--- config.mk ---
export PLATFORM = ihp-sg13g2
export DESIGN_NAME = ca_engine_flat
export DESIGN_NICKNAME = d
export VERILOG_FILES = /design/src/rtl/ca_engine_if.sv /design/src/rtl/ca_engine.sv /design/src/flat_wrapper.sv
export SDC_FILE = /design/constraint.sdc
export NUM_CORES = 1
export LEC_CHECK = 0
export BUFFER_PORTS_ARGS = -buffer_cell sg13g2_buf_4
export CAP_MARGIN = 5
export CELL_PAD_IN_SITES_DETAIL_PLACEMENT = 0
export CELL_PAD_IN_SITES_GLOBAL_PLACEMENT = 2
export CORE_MARGIN = 20
export CORE_UTILIZATION = 35
export DETAILED_ROUTE_END_ITERATION = 10
export PLACE_DENSITY = 0.85
export SYNTH_ARGS = -nofsm -noshare
export SYNTH_HDL_FRONTEND = slang
export SYNTH_SLANG_ARGS = --single-unit
export TNS_END_PERCENT = 50
--- constraint.sdc ---
create_clock -name clk -period 1.5 [get_ports clk]
set_clock_uncertainty 0.15 [all_clocks]
set_input_delay 0.075 -clock clk [delete_from_list [all_inputs] [get_ports clk]]
set_output_delay 0.075 -clock clk [all_outputs]
set_load 0.05 [all_outputs]
--- src/rtl/ca_engine_if.sv ---
// ca_engine control/readout bundle.
// master drives load/seed/rule/run controls; slave returns state, gen_count, busy, done, stable.
interface ca_engine_if #(
  parameter int WIDTH = 8,
  parameter int GEN_W = 16
);
  logic             load;
  logic [WIDTH-1:0] seed;
  logic [7:0]       rule;
  logic             bnd_zero;
  logic             step;
  logic             start;
  logic [GEN_W-1:0] gen_limit;
  logic             stop_stable;
  logic             halt;
  logic [WIDTH-1:0] state;
  logic [GEN_W-1:0] gen_count;
  logic             busy;
  logic             done;
  logic             stable;

  modport master (
    output load, seed, rule, bnd_zero, step, start,
    output gen_limit, stop_stable, halt,
    input  state, gen_count, busy, done, stable
  );

  modport slave (
    input  load, seed, rule, bnd_zero, step, start,
    input  gen_limit, stop_stable, halt,
    output state, gen_count, busy, done, stable
  );
endinterface

--- src/rtl/ca_engine.sv ---
// Elementary (radius-1) cellular automaton engine with single step and counted runs.
// Ports: clk, resetn (async active-low), bus (ca_engine_if.slave: controls in, state/status out).
module ca_engine #(
  parameter int WIDTH = 8,
  parameter int GEN_W = 16
) (
  input  logic        clk,
  input  logic        resetn,
  ca_engine_if.slave  bus
);

  typedef enum logic {IDLE, RUN} st_t;

  st_t              st_q;
  logic [WIDTH-1:0] state_q;
  logic [GEN_W-1:0] gen_q;
  logic [GEN_W-1:0] lim_q;
  logic [7:0]       rule_q;
  logic             bz_q;
  logic             ss_q;
  logic             busy_q;
  logic             done_q;
  logic             stable_q;

  logic [WIDTH-1:0] nxt_step;
  logic [WIDTH-1:0] nxt_run;
  logic [GEN_W-1:0] gen_inc;
  logic             run_same;
  logic             run_end;

  // ext = {left of MSB, cells, right of LSB}; ext[i +: 3] is {L, C, R} of cell i.
  function automatic logic [WIDTH-1:0] evolve(
    input logic [WIDTH-1:0] s,
    input logic [7:0]       r,
    input logic             bz
  );
    logic [WIDTH+1:0] ext;
    logic [WIDTH-1:0] n;
    ext = {(bz ? 1'b0 : s[0]), s, (bz ? 1'b0 : s[WIDTH-1])};
    for (int i = 0; i < WIDTH; i++) begin
      n[i] = r[ext[i +: 3]];
    end
    return n;
  endfunction

  always_comb begin
    nxt_step = evolve(state_q, bus.rule, bus.bnd_zero);
    nxt_run  = evolve(state_q, rule_q, bz_q);
    gen_inc  = gen_q + 1'b1;
    run_same = (nxt_run == state_q);
    run_end  = (gen_inc == lim_q) || (ss_q && run_same);
  end

  always_ff @(posedge clk or negedge resetn) begin
    if (!resetn) begin
      st_q     <= IDLE;
      state_q  <= '0;
      gen_q    <= '0;
      lim_q    <= '0;
      rule_q   <= '0;
      bz_q     <= 1'b0;
      ss_q     <= 1'b0;
      busy_q   <= 1'b0;
      done_q   <= 1'b0;
      stable_q <= 1'b0;
    end else begin
      done_q <= 1'b0;
      if (bus.load) begin
        state_q  <= bus.seed;
        gen_q    <= '0;
        stable_q <= 1'b0;
        st_q     <= IDLE;
        busy_q   <= 1'b0;
      end else if (bus.halt) begin
        st_q   <= IDLE;
        busy_q <= 1'b0;
      end else if (st_q == RUN) begin
        state_q  <= nxt_run;
        gen_q    <= gen_inc;
        stable_q <= run_same;
        if (run_end) begin
          st_q   <= IDLE;
          busy_q <= 1'b0;
          done_q <= 1'b1;
        end
      end else if (bus.start) begin
        gen_q <= '0;
        if (bus.gen_limit == '0) begin
          done_q <= 1'b1;
        end else begin
          lim_q  <= bus.gen_limit;
          rule_q <= bus.rule;
          bz_q   <= bus.bnd_zero;
          ss_q   <= bus.stop_stable;
          st_q   <= RUN;
          busy_q <= 1'b1;
        end
      end else if (bus.step) begin
        state_q  <= nxt_step;
        gen_q    <= gen_q + 1'b1;
        stable_q <= (nxt_step == state_q);
      end
    end
  end

  assign bus.state     = state_q;
  assign bus.gen_count = gen_q;
  assign bus.busy      = busy_q;
  assign bus.done      = done_q;
  assign bus.stable    = stable_q;

endmodule

--- src/flat_wrapper.sv ---
// flat-port wrapper written by rule: the top's interface ports become plain ports
module ca_engine_flat 
#(
  parameter int WIDTH = 8,
  parameter int GEN_W = 16
)
  (clk, resetn, bus_load, bus_seed, bus_rule, bus_bnd_zero, bus_step, bus_start, bus_gen_limit, bus_stop_stable, bus_halt, bus_state, bus_gen_count, bus_busy, bus_done, bus_stable);
  ca_engine_if #(.WIDTH(WIDTH), .GEN_W(GEN_W)) bus_i ();
  input  logic clk;
  input  logic resetn;
  input wire logic [$bits(bus_i.load)-1:0] bus_load;
  input wire logic [$bits(bus_i.seed)-1:0] bus_seed;
  input wire logic [$bits(bus_i.rule)-1:0] bus_rule;
  input wire logic [$bits(bus_i.bnd_zero)-1:0] bus_bnd_zero;
  input wire logic [$bits(bus_i.step)-1:0] bus_step;
  input wire logic [$bits(bus_i.start)-1:0] bus_start;
  input wire logic [$bits(bus_i.gen_limit)-1:0] bus_gen_limit;
  input wire logic [$bits(bus_i.stop_stable)-1:0] bus_stop_stable;
  input wire logic [$bits(bus_i.halt)-1:0] bus_halt;
  output wire logic [$bits(bus_i.state)-1:0] bus_state;
  output wire logic [$bits(bus_i.gen_count)-1:0] bus_gen_count;
  output wire logic [$bits(bus_i.busy)-1:0] bus_busy;
  output wire logic [$bits(bus_i.done)-1:0] bus_done;
  output wire logic [$bits(bus_i.stable)-1:0] bus_stable;
  assign bus_i.load = bus_load;
  assign bus_i.seed = bus_seed;
  assign bus_i.rule = bus_rule;
  assign bus_i.bnd_zero = bus_bnd_zero;
  assign bus_i.step = bus_step;
  assign bus_i.start = bus_start;
  assign bus_i.gen_limit = bus_gen_limit;
  assign bus_i.stop_stable = bus_stop_stable;
  assign bus_i.halt = bus_halt;
  assign bus_state = bus_i.state;
  assign bus_gen_count = bus_i.gen_count;
  assign bus_busy = bus_i.busy;
  assign bus_done = bus_i.done;
  assign bus_stable = bus_i.stable;
  ca_engine #(.WIDTH(WIDTH), .GEN_W(GEN_W)) u_core (.clk(clk), .resetn(resetn), .bus(bus_i));
endmodule
Word level (Yosys, flattened, before mapping)
Cells that the tools add are included.
{"block": "totals", "out_inout_bits": 27, "ff_bits": 54, "input_bits": 40, "word_cells": 111}
{"block": "op_classes", "n_lt_le_gt_ge": 10, "mux": 69, "add_sub_neg": 1, "bitwise_logic": 4, "reduce_logical": 10, "n_eq_ne": 7}
{"cell": "2-to-1 mux 16 bit", "count": 5}
{"cell": "binary-select mux 1 bit (select 3 bit)", "count": 16}
{"cell": "2-to-1 mux 1 bit", "count": 43}
{"cell": "less-than comparator 3 x 4 -> 1 bit (second input constant)", "count": 10}
{"cell": "2-to-1 mux 8 bit", "count": 5}
{"cell": "adder 16 x 1 -> 16 bit (second input constant)", "count": 1}
{"cell": "== test 16 bit", "count": 1}
{"cell": "== test 8 bit", "count": 2}
{"cell": "logical NOT 16 bit", "count": 1}
{"cell": "nonzero test 4 bit", "count": 2}
{"cell": "AND reduction 3 bit", "count": 2}
{"cell": "AND reduction 5 bit", "count": 1}
{"cell": "!= test 4 x 3 -> 1 bit (second input constant)", "count": 1}
{"cell": "!= test 4 bit (second input constant)", "count": 1}
{"cell": "inverter 1 bit", "count": 4}
{"cell": "!= test 3 x 2 -> 1 bit (second input constant)", "count": 1}
{"cell": "nonzero test 3 bit", "count": 1}
{"cell": "!= test 2 bit (second input constant)", "count": 1}
{"cell": "AND reduction 2 bit", "count": 1}
{"cell": "logical AND 1 bit", "count": 1}
{"cell": "logical OR 1 bit", "count": 1}

Depth between registers and ports, before layout
Gate-level depths: netlist of run 1.
{"block": "depth", "word_depth": 10, "depth_mapped": 10, "ltp_nobuf": 8}

Least setup slack after synthesis of run 1
OpenSTA, ideal clock, no wires.
{"block": "synth_path", "path_type": "register -> register", "startpoint": "reg u_core.gen_q[5], in the netlist u_core.bus.gen_count[5]", "endpoint": "reg u_core.done_q, in the netlist u_core.bus.done", "required_time_ps": 1229, "path_buffers": 1, "t_arrival_ps": 1561, "setup_slack_ps": -332, "stages_incl_launch_ff": 10, "period_less_slack_ps": 1832, "setup_time_ps": 121, "path_cell_list": "dfrbpq_1 buf_16 nand4_1 nor4_2 nand4_1 nand4_1 nand4_1 o21ai_1 a21oi_1 nor2_1"}
{"block": "synth_via", "elab_chain_len": 7}
{"element": "start: declaration", "line_no": "ca_engine.sv:16", "text": "logic [GEN_W-1:0] gen_q;"}
{"element": "start signal: assignment", "line_no": "ca_engine.sv:79", "text": "gen_q <= gen_inc;"}
{"element": "start signal: assignment", "line_no": "ca_engine.sv:100", "text": "gen_q <= gen_q + 1'b1;"}
{"element": "adder 16 x 1 -> 16 bit", "line_no": "ca_engine.sv:49", "text": "gen_inc = gen_q + 1'b1;"}
{"element": "== test 16 bit", "line_no": "ca_engine.sv:51", "text": "run_end = (gen_inc == lim_q) || (ss_q && run_same);"}
{"element": "logical OR 1 bit", "line_no": "ca_engine.sv:51"}
{"element": "2-to-1 mux 1 bit", "line_no": "ca_engine.sv:81", "text": "if (run_end) begin"}
{"element": "2-to-1 mux 1 bit", "line_no": "ca_engine.sv:77", "text": "end else if (st_q == RUN) begin"}
{"element": "2-to-1 mux 1 bit", "line_no": "ca_engine.sv:74", "text": "end else if (bus.halt) begin"}
{"element": "2-to-1 mux 1 bit", "line_no": "ca_engine.sv:68", "text": "if (bus.load) begin"}
{"element": "end signal: assignment", "line_no": "ca_engine.sv:67", "text": "done_q <= 1'b0;"}
{"element": "end signal: assignment", "line_no": "ca_engine.sv:84", "text": "done_q <= 1'b1;"}
{"element": "end signal: assignment", "line_no": "ca_engine.sv:89", "text": "done_q <= 1'b1;"}
{"element": "end: declaration", "line_no": "ca_engine.sv:22", "text": "logic done_q;"}
Every way passes these cells.
A chain may end at the register's enable or synchronous reset.

Worst setup path in the final report of run 1
{"block": "layout_path", "startpoint": "reg u_core.gen_q[2], in the netlist u_core.bus.gen_count[2]", "endpoint": "reg u_core.busy_q, in the netlist u_core.bus.busy"}
{"block": "layout_via", "elab_chain_len": 5}
{"element": "adder 16 x 1 -> 16 bit", "line_no": "ca_engine.sv:49"}
{"element": "== test 16 bit", "line_no": "ca_engine.sv:51"}
{"element": "logical OR 1 bit", "line_no": "ca_engine.sv:51"}
{"element": "!= test 4 bit (no line)"}
{"element": "AND reduction 3 bit (no line)"}
{"element": "end signal: assignment", "line_no": "ca_engine.sv:63", "text": "busy_q <= 1'b0;"}
{"element": "end signal: assignment", "line_no": "ca_engine.sv:73", "text": "busy_q <= 1'b0;"}
{"element": "end signal: assignment", "line_no": "ca_engine.sv:76", "text": "busy_q <= 1'b0;"}
{"element": "end: declaration", "line_no": "ca_engine.sv:21", "text": "logic busy_q;"}
Every way passes these cells.

==> flow_summary.json, run 1 <==
{
  "status": "finished with violations",
  "violations": "setup timing",
  "yosysMostFrequentCell": "o21ai_1",
  "start_kind": "register",
  "dieArea_mm2": 0.0367,
  "end_kind": "register",
  "finalMaxSlewViolations": 0,
  "p_per_area_mw_per_mm2": 512,
  "fin_nets": 761,
  "wl_metal2_um": 11200,
  "synth_ff_type": "dfrbpq_1",
  "path_clk_slew_ns": 0.03,
  "postRouteAntennaNets": 0,
  "synth_nets": 544,
  "syn_avg_cell_area_um2": 16.0,
  "cts_tree": "built",
  "max_freq_mhz": 611,
  "finalCriticalPeriod_ns": 1.64,
  "htree_levels": 3,
  "gr-usage-all-layers_pct": 7.78,
  "pre_cts_slack_ns": -0.154,
  "place_area_mm2": 0.00978,
  "path_class": "register to register",
  "rsz0062_at_grt": "true",
  "clkSinkCount": 54,
  "final_hold_viol_count": 0,
  "antenna_found_initial": 0,
  "grt_pass1_vias": 4635,
  "setup_viol": 4,
  "tightestPinTransition_ns": 0.318,
  "grt-ovfl-total": 0,
  "p_leak_nw": 793,
  "cp_cell_sequence": "nand4_1 -> buf_4 -> nor4_2 -> xnor2_1 -> and3_1 -> o21ai_1 -> o21ai_1 -> buf_1 -> a22oi_1",
  "ir_drop_uv": 12300,
  "critPathBufInv": 2,
  "numCtsBuffers": 9,
  "crit_family": "simple AND/OR/NAND/NOR gates",
  "grt_pass1_wl_um": 32500,
  "io_pins": 67,
  "syn_inst": 504,
  "rows": 39,
  "synth_seq_cells": 54,
  "start_util_pct": 36.1,
  "synth_cell_types": 34,
  "synth_top_area_share_pct": 32.9,
  "timing.final.ws_setup_ns": -0.136,
  "io_buffers": 66,
  "hp-class": "input port to register",
  "fp.dieH_um": 192,
  "yosys-top-cells-area": "dfrbpq_1 33%, mux4_1 13%, mux2_1 9.5%",
  "routed.top_layer": "Metal4",
  "slowest_stage": "nor4_2",
  "drv_fanout": 0,
  "critPathMaxFanout": 4,
  "worstPathRequired_ns": 1.41,
  "tapCellCount": 0,
  "globalplace.congestion": 0.498,
  "max-cap-violations": 0,
  "root_buffer": "buf_8",
  "wl_metal3_um": 9320,
  "die_w_um": 192,
  "synth_area_mm2": 0.00804,
  "viasPerCell": 6.25,
  "finish.utilization_pct": 48.2,
  "drt-pass1-iter-count": 4,
  "n_antenna_cell": 0,
  "clk_latency_ns": 0.18,
  "synth.top_cells.by_count": "55 x o21ai_1, 54 x dfrbpq_1, 46 x nand2_1",
  "route.detailed.drc": 0,
  "netlist.top_cell.by_area": "dfrbpq_1",
  "route.metal4.wl_um": 842,
  "grt_max_degree": 9,
  "place_hpwl_um": 16900,
  "drt-total-wl_um": 21300,
  "clockBufferDepth": 2,
  "ys.warnings.count": 1,
  "area_delta_synth_final_pct": 33.6,
  "path_common_cell": "o21ai_1",
  "drt_iter0_markers": 321,
  "crit_arrival_ns": 1.55,
  "vias": 4530,
  "fin_crit_sh_pct": 109,
  "relSlewSlack_pct": 87.3,
  "max_stage_delay_ns": 0.21,
  "core_area_mm2": 0.0223,
  "fin_area_mm2": 0.0107,
  "ys_seq_area_share_pct": 32.9,
  "drive_gt1_share_pct": 20.6,
  "wl_per_cell_um": 29.4
}
-- stage by stage --
stage | power, mW | hold WS (ns) | setup TNS, ns | instances
global placement | 4.45 | 0.122 | -0.402 | 666
CTS | 5.43 | 0.00435 | -0.401 | 712
finish | 5.50 | 0.0138 | -0.495 | 725
detailed placement | 4.50 | 0.121 | -0.559 | 666
global route | 5.76 | 0.0240 | -0.872 | 725
floorplan | 3.80 | 0.0220 | -0.579 | 504
-- tightest hold or removal path, delay by kind of cell --
family,cells,cell delay (ns)
and+or+nand+nor,2,0.10
buffers and inverters,1,0.08
AOI/OAI and AO/OA,1,0.05
-- area by class of cell --
type | instances | area [um^2]
Fill cell | 1338 | 11500
Sequential cell | 54 | 2680
Inverter | 18 | 102
Timing Repair Buffer | 263 | 2940
Clock buffer | 13 | 241
Clock inverter | 2 | 10.9
Multi-Input combinational cell | 375 | 4780
-- logic make-up (layout without fill, tap and decap cells) --
kind of cell           count (synthesis)  count (layout)  share of synthesized area (%)
XOR/XNOR                              13              13                           2.35
multiplexers                          70              70                           22.7
buffers and inverters                 75             296                           8.46
AO/OA/AOI/OAI                        103             103                           12.1
AND/OR/NAND/NOR                      189             189                           21.5
flip-flops                            54              54                           32.9
-- where the power goes --
group	switching [mW]	internal (mW)
combinational	0.977	1.23
sequential	0.211	2.22
clock	0.388	0.477
total	1.58	3.93
-- registers in the layout, summed over array words and instances, names as in the netlist --
name	count
u_core.bus.busy	1
u_core.bus.done	1
u_core.bus.gen_count	16
u_core.bus.stable	1
u_core.bus.state	8
u_core.bz_q	1
u_core.lim_q	16
u_core.rule_q	8
u_core.ss_q	1
u_core.st_q	1
-- cell usage in the layout, fill, tap and decap left out, types with 7 or more instances in the layout --
master | Yosys | layout
buf_4 | 4 | 70
nand3_1 | 14 | 14
nor2_1 | 25 | 24
nand4_1 | 14 | 14
dfrbpq_1 | 54 | 36
mux2_1 | 42 | 42
buf_1 | 44 | 139
nand2_1 | 46 | 45
and2_1 | 19 | 19
buf_8 | 6 | 20
mux4_1 | 28 | 28
nand2b_1 | 16 | 16
nor2b_1 | 19 | 19
a22oi_1 | 7 | 7
a21oi_1 | 35 | 34
dfrbpq_2 | 0 | 18
buf_2 | 2 | 20
dlygate4sd3_1 | 0 | 25
o21ai_1 | 55 | 55
inv_1 | 18 | 18
xor2_1 | 7 | 7
-- worst paths after layout --
| path | start | slack [ns] | to | cells after the start |
|---|---|---|---|---|
| setup / recovery | u_core.bus.gen_count[2]$_DFFE_PN0P_ | -0.14 | u_core.bus.busy$_DFFE_PN0P_ | 9 |
| hold / removal | bus_load | 0.01 | u_core.bus.busy$_DFFE_PN0P_ | 4 |
| setup reg to reg | u_core.bus.gen_count[2]$_DFFE_PN0P_ | -0.14 | u_core.bus.busy$_DFFE_PN0P_ | 9 |
| hold reg to reg | u_core.bus.busy$_DFFE_PN0P_ | 0.17 | u_core.bus.busy$_DFFE_PN0P_ | 2 |
| max in group asynchronous | resetn | 0.38 | u_core.bus.stable$_DFFE_PN0P_ | 4 |
| min in group asynchronous | resetn | 0.36 | u_core.bus.busy$_DFFE_PN0P_ | 2 |
-- metal layers --
| metal | track usage [%] | vias to the layer above |
|---|---|---|
| Metal4 | 0.111 | 0 |
| Metal5 | 0 | - |
| Metal2 | 19.6 | 2086 |
| Metal1 | - | 2306 |
| Metal3 | 12.2 | 138 |
-- repair_timing --
item                       4_1_cts  5_1_grt
hold buffers                    25        0
hold endpoints to repair        28        0
gates cloned                     0        0
pin swaps                       16       14
setup endpoints to repair        7       34
setup buffers                    6       13
gates resized for setup         14       17
(Power assumes the default switching activity.)
==> run 2, diff against run 1 <==
--- a/config.mk
+++ b/config.mk
@@ -5,12 +5,13 @@
 export SDC_FILE = /design/constraint.sdc
 export NUM_CORES = 1
 export LEC_CHECK = 0
+export ABC_AREA = 1
 export BUFFER_PORTS_ARGS = -buffer_cell sg13g2_buf_4
 export CAP_MARGIN = 5
 export CELL_PAD_IN_SITES_DETAIL_PLACEMENT = 0
 export CELL_PAD_IN_SITES_GLOBAL_PLACEMENT = 2
 export CORE_MARGIN = 20
-export CORE_UTILIZATION = 35
+export CORE_UTILIZATION = 32
 export DETAILED_ROUTE_END_ITERATION = 10
 export PLACE_DENSITY = 0.85
 export SYNTH_ARGS = -nofsm -noshare
==> flow_summary.json, run 2 <==
{
  "finalCriticalPeriod_ns": 2.00,
  "final_common_cell": "buf_1",
  "drt_iter0_markers": 314,
  "total_power_mw": 5.23,
  "grt_pass1_wl_um": 32200,
  "synth_simple_gate_area_share_pct": 29.2,
  "final_hold_viol_count": 0,
  "path_clk_slew_ns": 0.03,
  "path_class": "register to register",
  "antenna_found_initial": 0,
  "violations": "setup timing",
  "use_metal2_pct": 19.6,
  "timing.final.ws_setup_ns": -0.500,
  "setup_viol": 10,
  "n_antenna_cell": 0,
  "path_common_cell": "nand2_2",
  "dp_cells": 801,
  "synth-xor-area-share_pct": 3.67,
  "ys.warnings.count": 1,
  "layout_common_cells": "162 x buf_1, 122 x nand2_1, 71 x buf_4, 69 x o21ai_1, 54 x nand3_1",
  "yosysMostFrequentCell": "nand2_1",
  "relSlewSlack_pct": 89.1,
  "slowest_stage": "dfrbpq_2",
  "synth_nets": 613,
  "die_w_um": 189,
  "crit_arrival_ns": 1.92,
  "grt_util_metal4_pct": 0.124,
  "hp-class": "input port to register",
  "fin_nets": 888,
  "grt_max_degree": 9,
  "max_stage_delay_ns": 0.19,
  "area_delta_synth_final_pct": 45.6,
  "muxShareOfSynthArea_pct": 2.80,
  "use_metal3_pct": 12.1,
  "p_leak_nw": 748,
  "ys_seq_area_share_pct": 37.1,
  "postRouteAntennaNets": 0,
  "route.detailed.drc": 0,
  "start_kind": "register",
  "tightestPinTransition_ns": 0.274,
  "clockBufferDepth": 2,
  "critPathMaxFanout": 3,
  "dieArea_mm2": 0.0358,
  "rows": 38,
  "synth_ff_type": "dfrbpq_1",
  "synth_cell_types": 24,
  "fin_crit_sh_pct": 133,
  "viasPerCell": 5.81,
  "htree_levels": 3,
  "vias": 4943,
  "syn_avg_cell_area_um2": 12.4,
  "synth-compound-area-share_pct": 19.4,
  "numCtsBuffers": 9,
  "grt_pass1_vias": 4913,
  "finalMaxSlewViolations": 0,
  "cts_tree": "built",
  "yosys-top-cells-area": "dfrbpq_1 37%, nand2_1 13%, o21ai_1 8.8%",
  "status": "finished with violations",
  "max_freq_mhz": 500,
  "core_area_mm2": 0.0214,
  "gr-usage-all-layers_pct": 7.73,
  "synth_comb_area_leader": "simple AND/OR/NAND/NOR gates",
  "root_buffer": "buf_8",
  "drive_gt1_share_pct": 18.1,
  "fp.dieH_um": 189,
  "p_per_area_mw_per_mm2": 504,
  "netlist.top_cell.by_area": "dfrbpq_1",
  "synth.top_cells.by_count": "131 x nand2_1, 69 x o21ai_1, 54 x dfrbpq_1, 54 x nand3_1",
  "io_pins": 67,
  "start_util_pct": 33.4,
  "io_buffers": 66,
  "rsz0062_at_grt": "true",
  "max-cap-violations": 0,
  "end_kind": "register",
  "place_hpwl_um": 16700,
  "pre_cts_slack_ns": -0.473,
  "grt_busiest_layer": "Metal2",
  "synth_seq_cells": 54,
  "drt-total-wl_um": 20800,
  "drt-pass1-iter-count": 5,
  "cp_cell_sequence": "nand3_1 -> nor3_2 -> nand4_1 -> nor3_2 -> buf_2 -> buf_2 -> xnor2_1 -> xnor2_1 -> nor2_2 -> nand3_1 -> nor2b_1 -> nand3_1 -> nand2_2 -> nand2_2 -> nand2_2 -> nand2_2",
  "clk_latency_ns": 0.18,
  "tapCellCount": 0,
  "wl_per_cell_um": 24.5,
  "syn_inst": 573,
  "synth_area_mm2": 0.00713,
  "layout.cells.non_filler": 851,
  "globalplace.congestion": 0.517,
  "worstPathRequired_ns": 1.42,
  "clkSinkCount": 54,
  "synth_top_area_share_pct": 37.1,
  "drv_fanout": 0,
  "ir_drop_uv": 6160,
  "grt-ovfl-total": 0
}
==> run 2: final timing paths <==
path / from / end / slack [ns] / depth (start not counted)
max: u_core.bus.gen_count[2]$_DFFE_PN0P_ / u_core.bus.busy$_DFFE_PN0P_ / -0.50 / 16
max reg2reg: u_core.bus.gen_count[2]$_DFFE_PN0P_ / u_core.bus.busy$_DFFE_PN0P_ / -0.50 / 16
max in group asynchronous: resetn / u_core.bus.gen_count[13]$_DFFE_PN0P_ / 0.38 / 4
min: bus_rule[4] / u_core.rule_q[4]$_DFFE_PN0P_ / 0.008 / 3
min in group asynchronous: resetn / u_core.rule_q[1]$_DFFE_PN0P_ / 0.36 / 2
min reg2reg: u_core.lim_q[4]$_DFFE_PN0P_ / u_core.lim_q[4]$_DFFE_PN0P_ / 0.16 / 2
==> run 2: worst max-delay path: cells and delay by family, from the launching register on <==
family	cells	cell delay [ns]
flip-flops	1	0.19
XOR/XNOR	2	0.22
AND/OR/NAND/NOR	12	1.15
buffers and inverters	2	0.19
==> run 2: repair_timing <==
action	4_1_cts	5_1_grt
pin swaps	0	7
gates resized for setup	2	16
setup endpoints to repair	9	13
endpoints found under the hold margin	35	0
hold buffers	32	0
setup buffers	5	0
==> run 2: power by group <==
| group | internal, mW | switching [mW] | total [mW] |
|---|---|---|---|
| sequential | 2.21 | 0.120 | 2.33 |
| combinational | 0.919 | 1.15 | 2.07 |
| clock | 0.468 | 0.362 | 0.831 |
==> run 2: per-layer routing <==
layer	share of wire, %	routed length (um)
Metal2	51	10700
Metal3	44	9170
Metal4	4.5	943
Metal5	0	0
==> run 2: cells by family (layout without fill, tap and decap cells) <==
group / after synthesis / in the layout
multiplexers: 11 / 11
AO/OA/AOI/OAI: 145 / 145
flip-flops: 54 / 54
AND/OR/NAND/NOR: 257 / 257
XOR/XNOR: 18 / 18
buffers and inverters: 88 / 366
==> run 2: final cells by class <==
cell class                 count  area, um^2
fill                        1332       11000
multi-input combinational    431        3970
timing repair buffer         301        3220
sequential                    54        2670
inverter                      51         281
clock buffer                  12         234
clock inverter                 2        10.9
==> run 2: through the flow <==
| step | area (um^2) | hold WS [ns] | util (%) | TNS (ns) |
|---|---|---|---|---|
| floorplan | 7260 | 0.0220 | - | -1.64 |
| detailed placement | 9530 | 0.125 | 44.6 | -2.20 |
| finish | 10400 | 0.00822 | 48.6 | -2.66 |
| CTS | 10300 | 0.00218 | 48.4 | -2.38 |
| global route | 10400 | 0.00569 | 48.6 | -3.99 |
| global placement | 9530 | 0.112 | 44.6 | -1.35 |
==> run 3, diff against run 2 <==
--- a/config.mk
+++ b/config.mk
@@ -5,15 +5,15 @@
 export SDC_FILE = /design/constraint.sdc
 export NUM_CORES = 1
 export LEC_CHECK = 0
-export ABC_AREA = 1
 export BUFFER_PORTS_ARGS = -buffer_cell sg13g2_buf_4
 export CAP_MARGIN = 5
 export CELL_PAD_IN_SITES_DETAIL_PLACEMENT = 0
 export CELL_PAD_IN_SITES_GLOBAL_PLACEMENT = 2
 export CORE_MARGIN = 20
-export CORE_UTILIZATION = 32
+export CORE_UTILIZATION = 35
 export DETAILED_ROUTE_END_ITERATION = 10
 export PLACE_DENSITY = 0.85
+export REMOVE_ABC_BUFFERS = 1
 export SYNTH_ARGS = -nofsm -noshare
 export SYNTH_HDL_FRONTEND = slang
 export SYNTH_SLANG_ARGS = --single-unit
==> flow_summary.json, run 3 (synthesis results as in run 1) <==
{
  "dieArea_mm2": 0.0367,
  "critPathMaxFanout": 4,
  "gr-usage-all-layers_pct": 7.60,
  "htree_levels": 3,
  "viasPerCell": 6.21,
  "path_clk_slew_ns": 0.03,
  "rows": 39,
  "route.detailed.drc": 0,
  "die_w_um": 192,
  "start_util_pct": 36.1,
  "max_freq_mhz": 581,
  "root_buffer": "buf_8",
  "finalMaxSlewViolations": 0,
  "timing.rr.start": "u_core.bus.gen_count[1]$_DFFE_PN0P_",
  "io_buffers": 66,
  "layout_common_cells": "137 x buf_1, 72 x buf_4, 55 x o21ai_1, 45 x nand2_1, 43 x dfrbpq_1",
  "grt_pass1_wl_um": 32200,
  "violations": "setup timing",
  "drive_gt1_share_pct": 19.7,
  "postRouteAntennaNets": 0,
  "max-cap-violations": 0,
  "worstPathRequired_ns": 1.40,
  "core_area_mm2": 0.0223,
  "finish.utilization_pct": 48.4,
  "status": "finished with violations",
  "min-delay-start": "bus_start",
  "fp.dieH_um": 192,
  "area_delta_synth_final_pct": 34.2,
  "route.metal4.wl_um": 483,
  "end_kind": "register",
  "drt_iter0_markers": 301,
  "start_kind": "register",
  "pwr-share-seq_pct": 43.7,
  "final_common_cell": "buf_1",
  "rr_worst_depth": 9,
  "numCtsBuffers": 9,
  "io_pins": 67,
  "crit_arrival_ns": 1.62,
  "wl_metal3_um": 8810,
  "finalCriticalPeriod_ns": 1.72,
  "p_leak_nw": 786,
  "globalplace.congestion": 0.540,
  "layout.cells.non_filler": 731,
  "rsz0062_at_grt": "true",
  "power_switching_share_pct": 28.4,
  "antenna_found_initial": 0,
  "p_per_area_mw_per_mm2": 513,
  "clkSinkCount": 54,
  "hp-class": "input port to register",
  "cts_tree": "built",
  "final_hold_viol_count": 0,
  "tightestPinTransition_ns": 0.238,
  "routed.top_layer": "Metal4",
  "ir_drop_uv": 8600,
  "min_delay_worst_endpoint": "u_core.bus.done$_DFF_PN0_",
  "p_sw_mw": 1.58,
  "setup_viol": 4,
  "p_int_mw": 3.96,
  "place_hpwl_um": 16700,
  "drv_fanout": 0,
  "rrSetupSlack_ns": -0.22,
  "timing.final.ws_setup_ns": -0.220,
  "dp_cells": 686,
  "n_antenna_cell": 0,
  "path_class": "register to register",
  "pre_cts_slack_ns": -0.318,
  "tapCellCount": 0,
  "drt-pass1-iter-count": 4,
  "fin_crit_sh_pct": 115,
  "clockBufferDepth": 2,
  "reg2reg_to": "u_core.bus.done$_DFF_PN0_",
  "grt-ovfl-total": 0,
  "grt_max_degree": 9,
  "relSlewSlack_pct": 90.5,
  "drt-total-wl_um": 20800,
  "pwr-share-clk_pct": 15.0,
  "wl_metal2_um": 11500,
  "vias": 4540,
  "wl_per_cell_um": 28.4,
  "grt_pass1_vias": 4668,
  "fin_nets": 771,
  "hold_path_depth": 5,
  "clk_latency_ns": 0.18,
  "power_frac_comb_pct": 41.2
}
==> run 3: cell count changes in the layout (fill, tap and decap cells not counted), sizes merged, moves of 10 or more <==
cell	change
buf	-25
nand2b	+10
nand2	-91
nand3	-40
inv	-33
mux4	+28
o21ai	-14
a21oi	-17
nor2	-14
a22oi	-12
nor2b	+17
mux2	+31
and2	+19
==> run 3: how the worst max path moves through the flow <==
| stage | startpoint | depth (start not counted) | slack [ns] | to |
|---|---|---|---|---|
| floorplan | u_core.st_q$_DFF_PN0_ | 3 | -0.75 | u_core.bz_q$_DFFE_PN0P_ |
| global placement | u_core.bus.gen_count[3]$_DFFE_PN0P_ | 9 | -0.31 | u_core.bus.done$_DFF_PN0_ |
| detailed placement | u_core.bus.gen_count[3]$_DFFE_PN0P_ | 9 | -0.32 | u_core.bus.done$_DFF_PN0_ |
| CTS | u_core.bus.gen_count[2]$_DFFE_PN0P_ | 9 | -0.25 | u_core.bus.done$_DFF_PN0_ |
| global route | u_core.bus.gen_count[1]$_DFFE_PN0P_ | 9 | -0.34 | u_core.bus.done$_DFF_PN0_ |
| finish | u_core.bus.gen_count[1]$_DFFE_PN0P_ | 9 | -0.22 | u_core.bus.done$_DFF_PN0_ |
==> run 3: metrics by stage <==
| step | power [mW] | hold slack (ns) | TNS (ns) | area, um^2 |
|---|---|---|---|---|
| 2_1_floorplan | 3.70 | 0.0220 | -21.89 | 7460 |
| 3_3_place_gp | 4.51 | 0.115 | -1.05 | 9880 |
| 3_5_place_dp | 4.54 | 0.114 | -1.05 | 9880 |
| 4_1_cts | 5.48 | 0.0117 | -0.728 | 10700 |
| 5_1_grt | 5.78 | 0.0346 | -1.13 | 10800 |
| 6_report | 5.54 | 0.0152 | -0.636 | 10800 |
==> run 3: final cells by class <==
cell class | instances | area, um^2
Clock buffer | 9 | 212
Clock inverter | 2 | 10.9
Fill cell | 1357 | 11500
Inverter | 18 | 99.8
Multi-Input combinational cell | 375 | 4750
Sequential cell | 54 | 2670
Timing Repair Buffer | 273 | 3060
==> run 3: repair_timing <==
action,CTS,global route
resized for setup,24,21
pin swaps,13,11
hold buffers,26,0
endpoints found under the setup margin,10,30
endpoints found under the hold margin,24,0
setup buffers,6,4
==> run 3: critical path, stage by stage (launching register included) <==
cell      delay [ns]
dfrbpq_1        0.18
buf_1           0.11
and4_1          0.19
and4_1          0.20
xnor2_1         0.11
nor2_2          0.09
nand4_1         0.19
o21ai_1         0.19
a21oi_1         0.10
nor2_1          0.08
==> run 3: power by group through the flow <==
stage                     Sequential [mW]  Clock, mW  Combinational, mW
after floorplan                      2.57          0               1.13
after global placement               2.41          0               2.10
after detailed placement             2.42          0               2.12
after CTS                            2.42      0.845               2.22
after global routing                 2.44      0.897               2.44
final                                2.42      0.833               2.28
==> run 3: metal layers <==
layer	global-route usage [%]	up-vias
Metal5	0	-
Metal1	-	2325
Metal3	11.5	94
Metal2	19.7	2121
Metal4	0.172	0
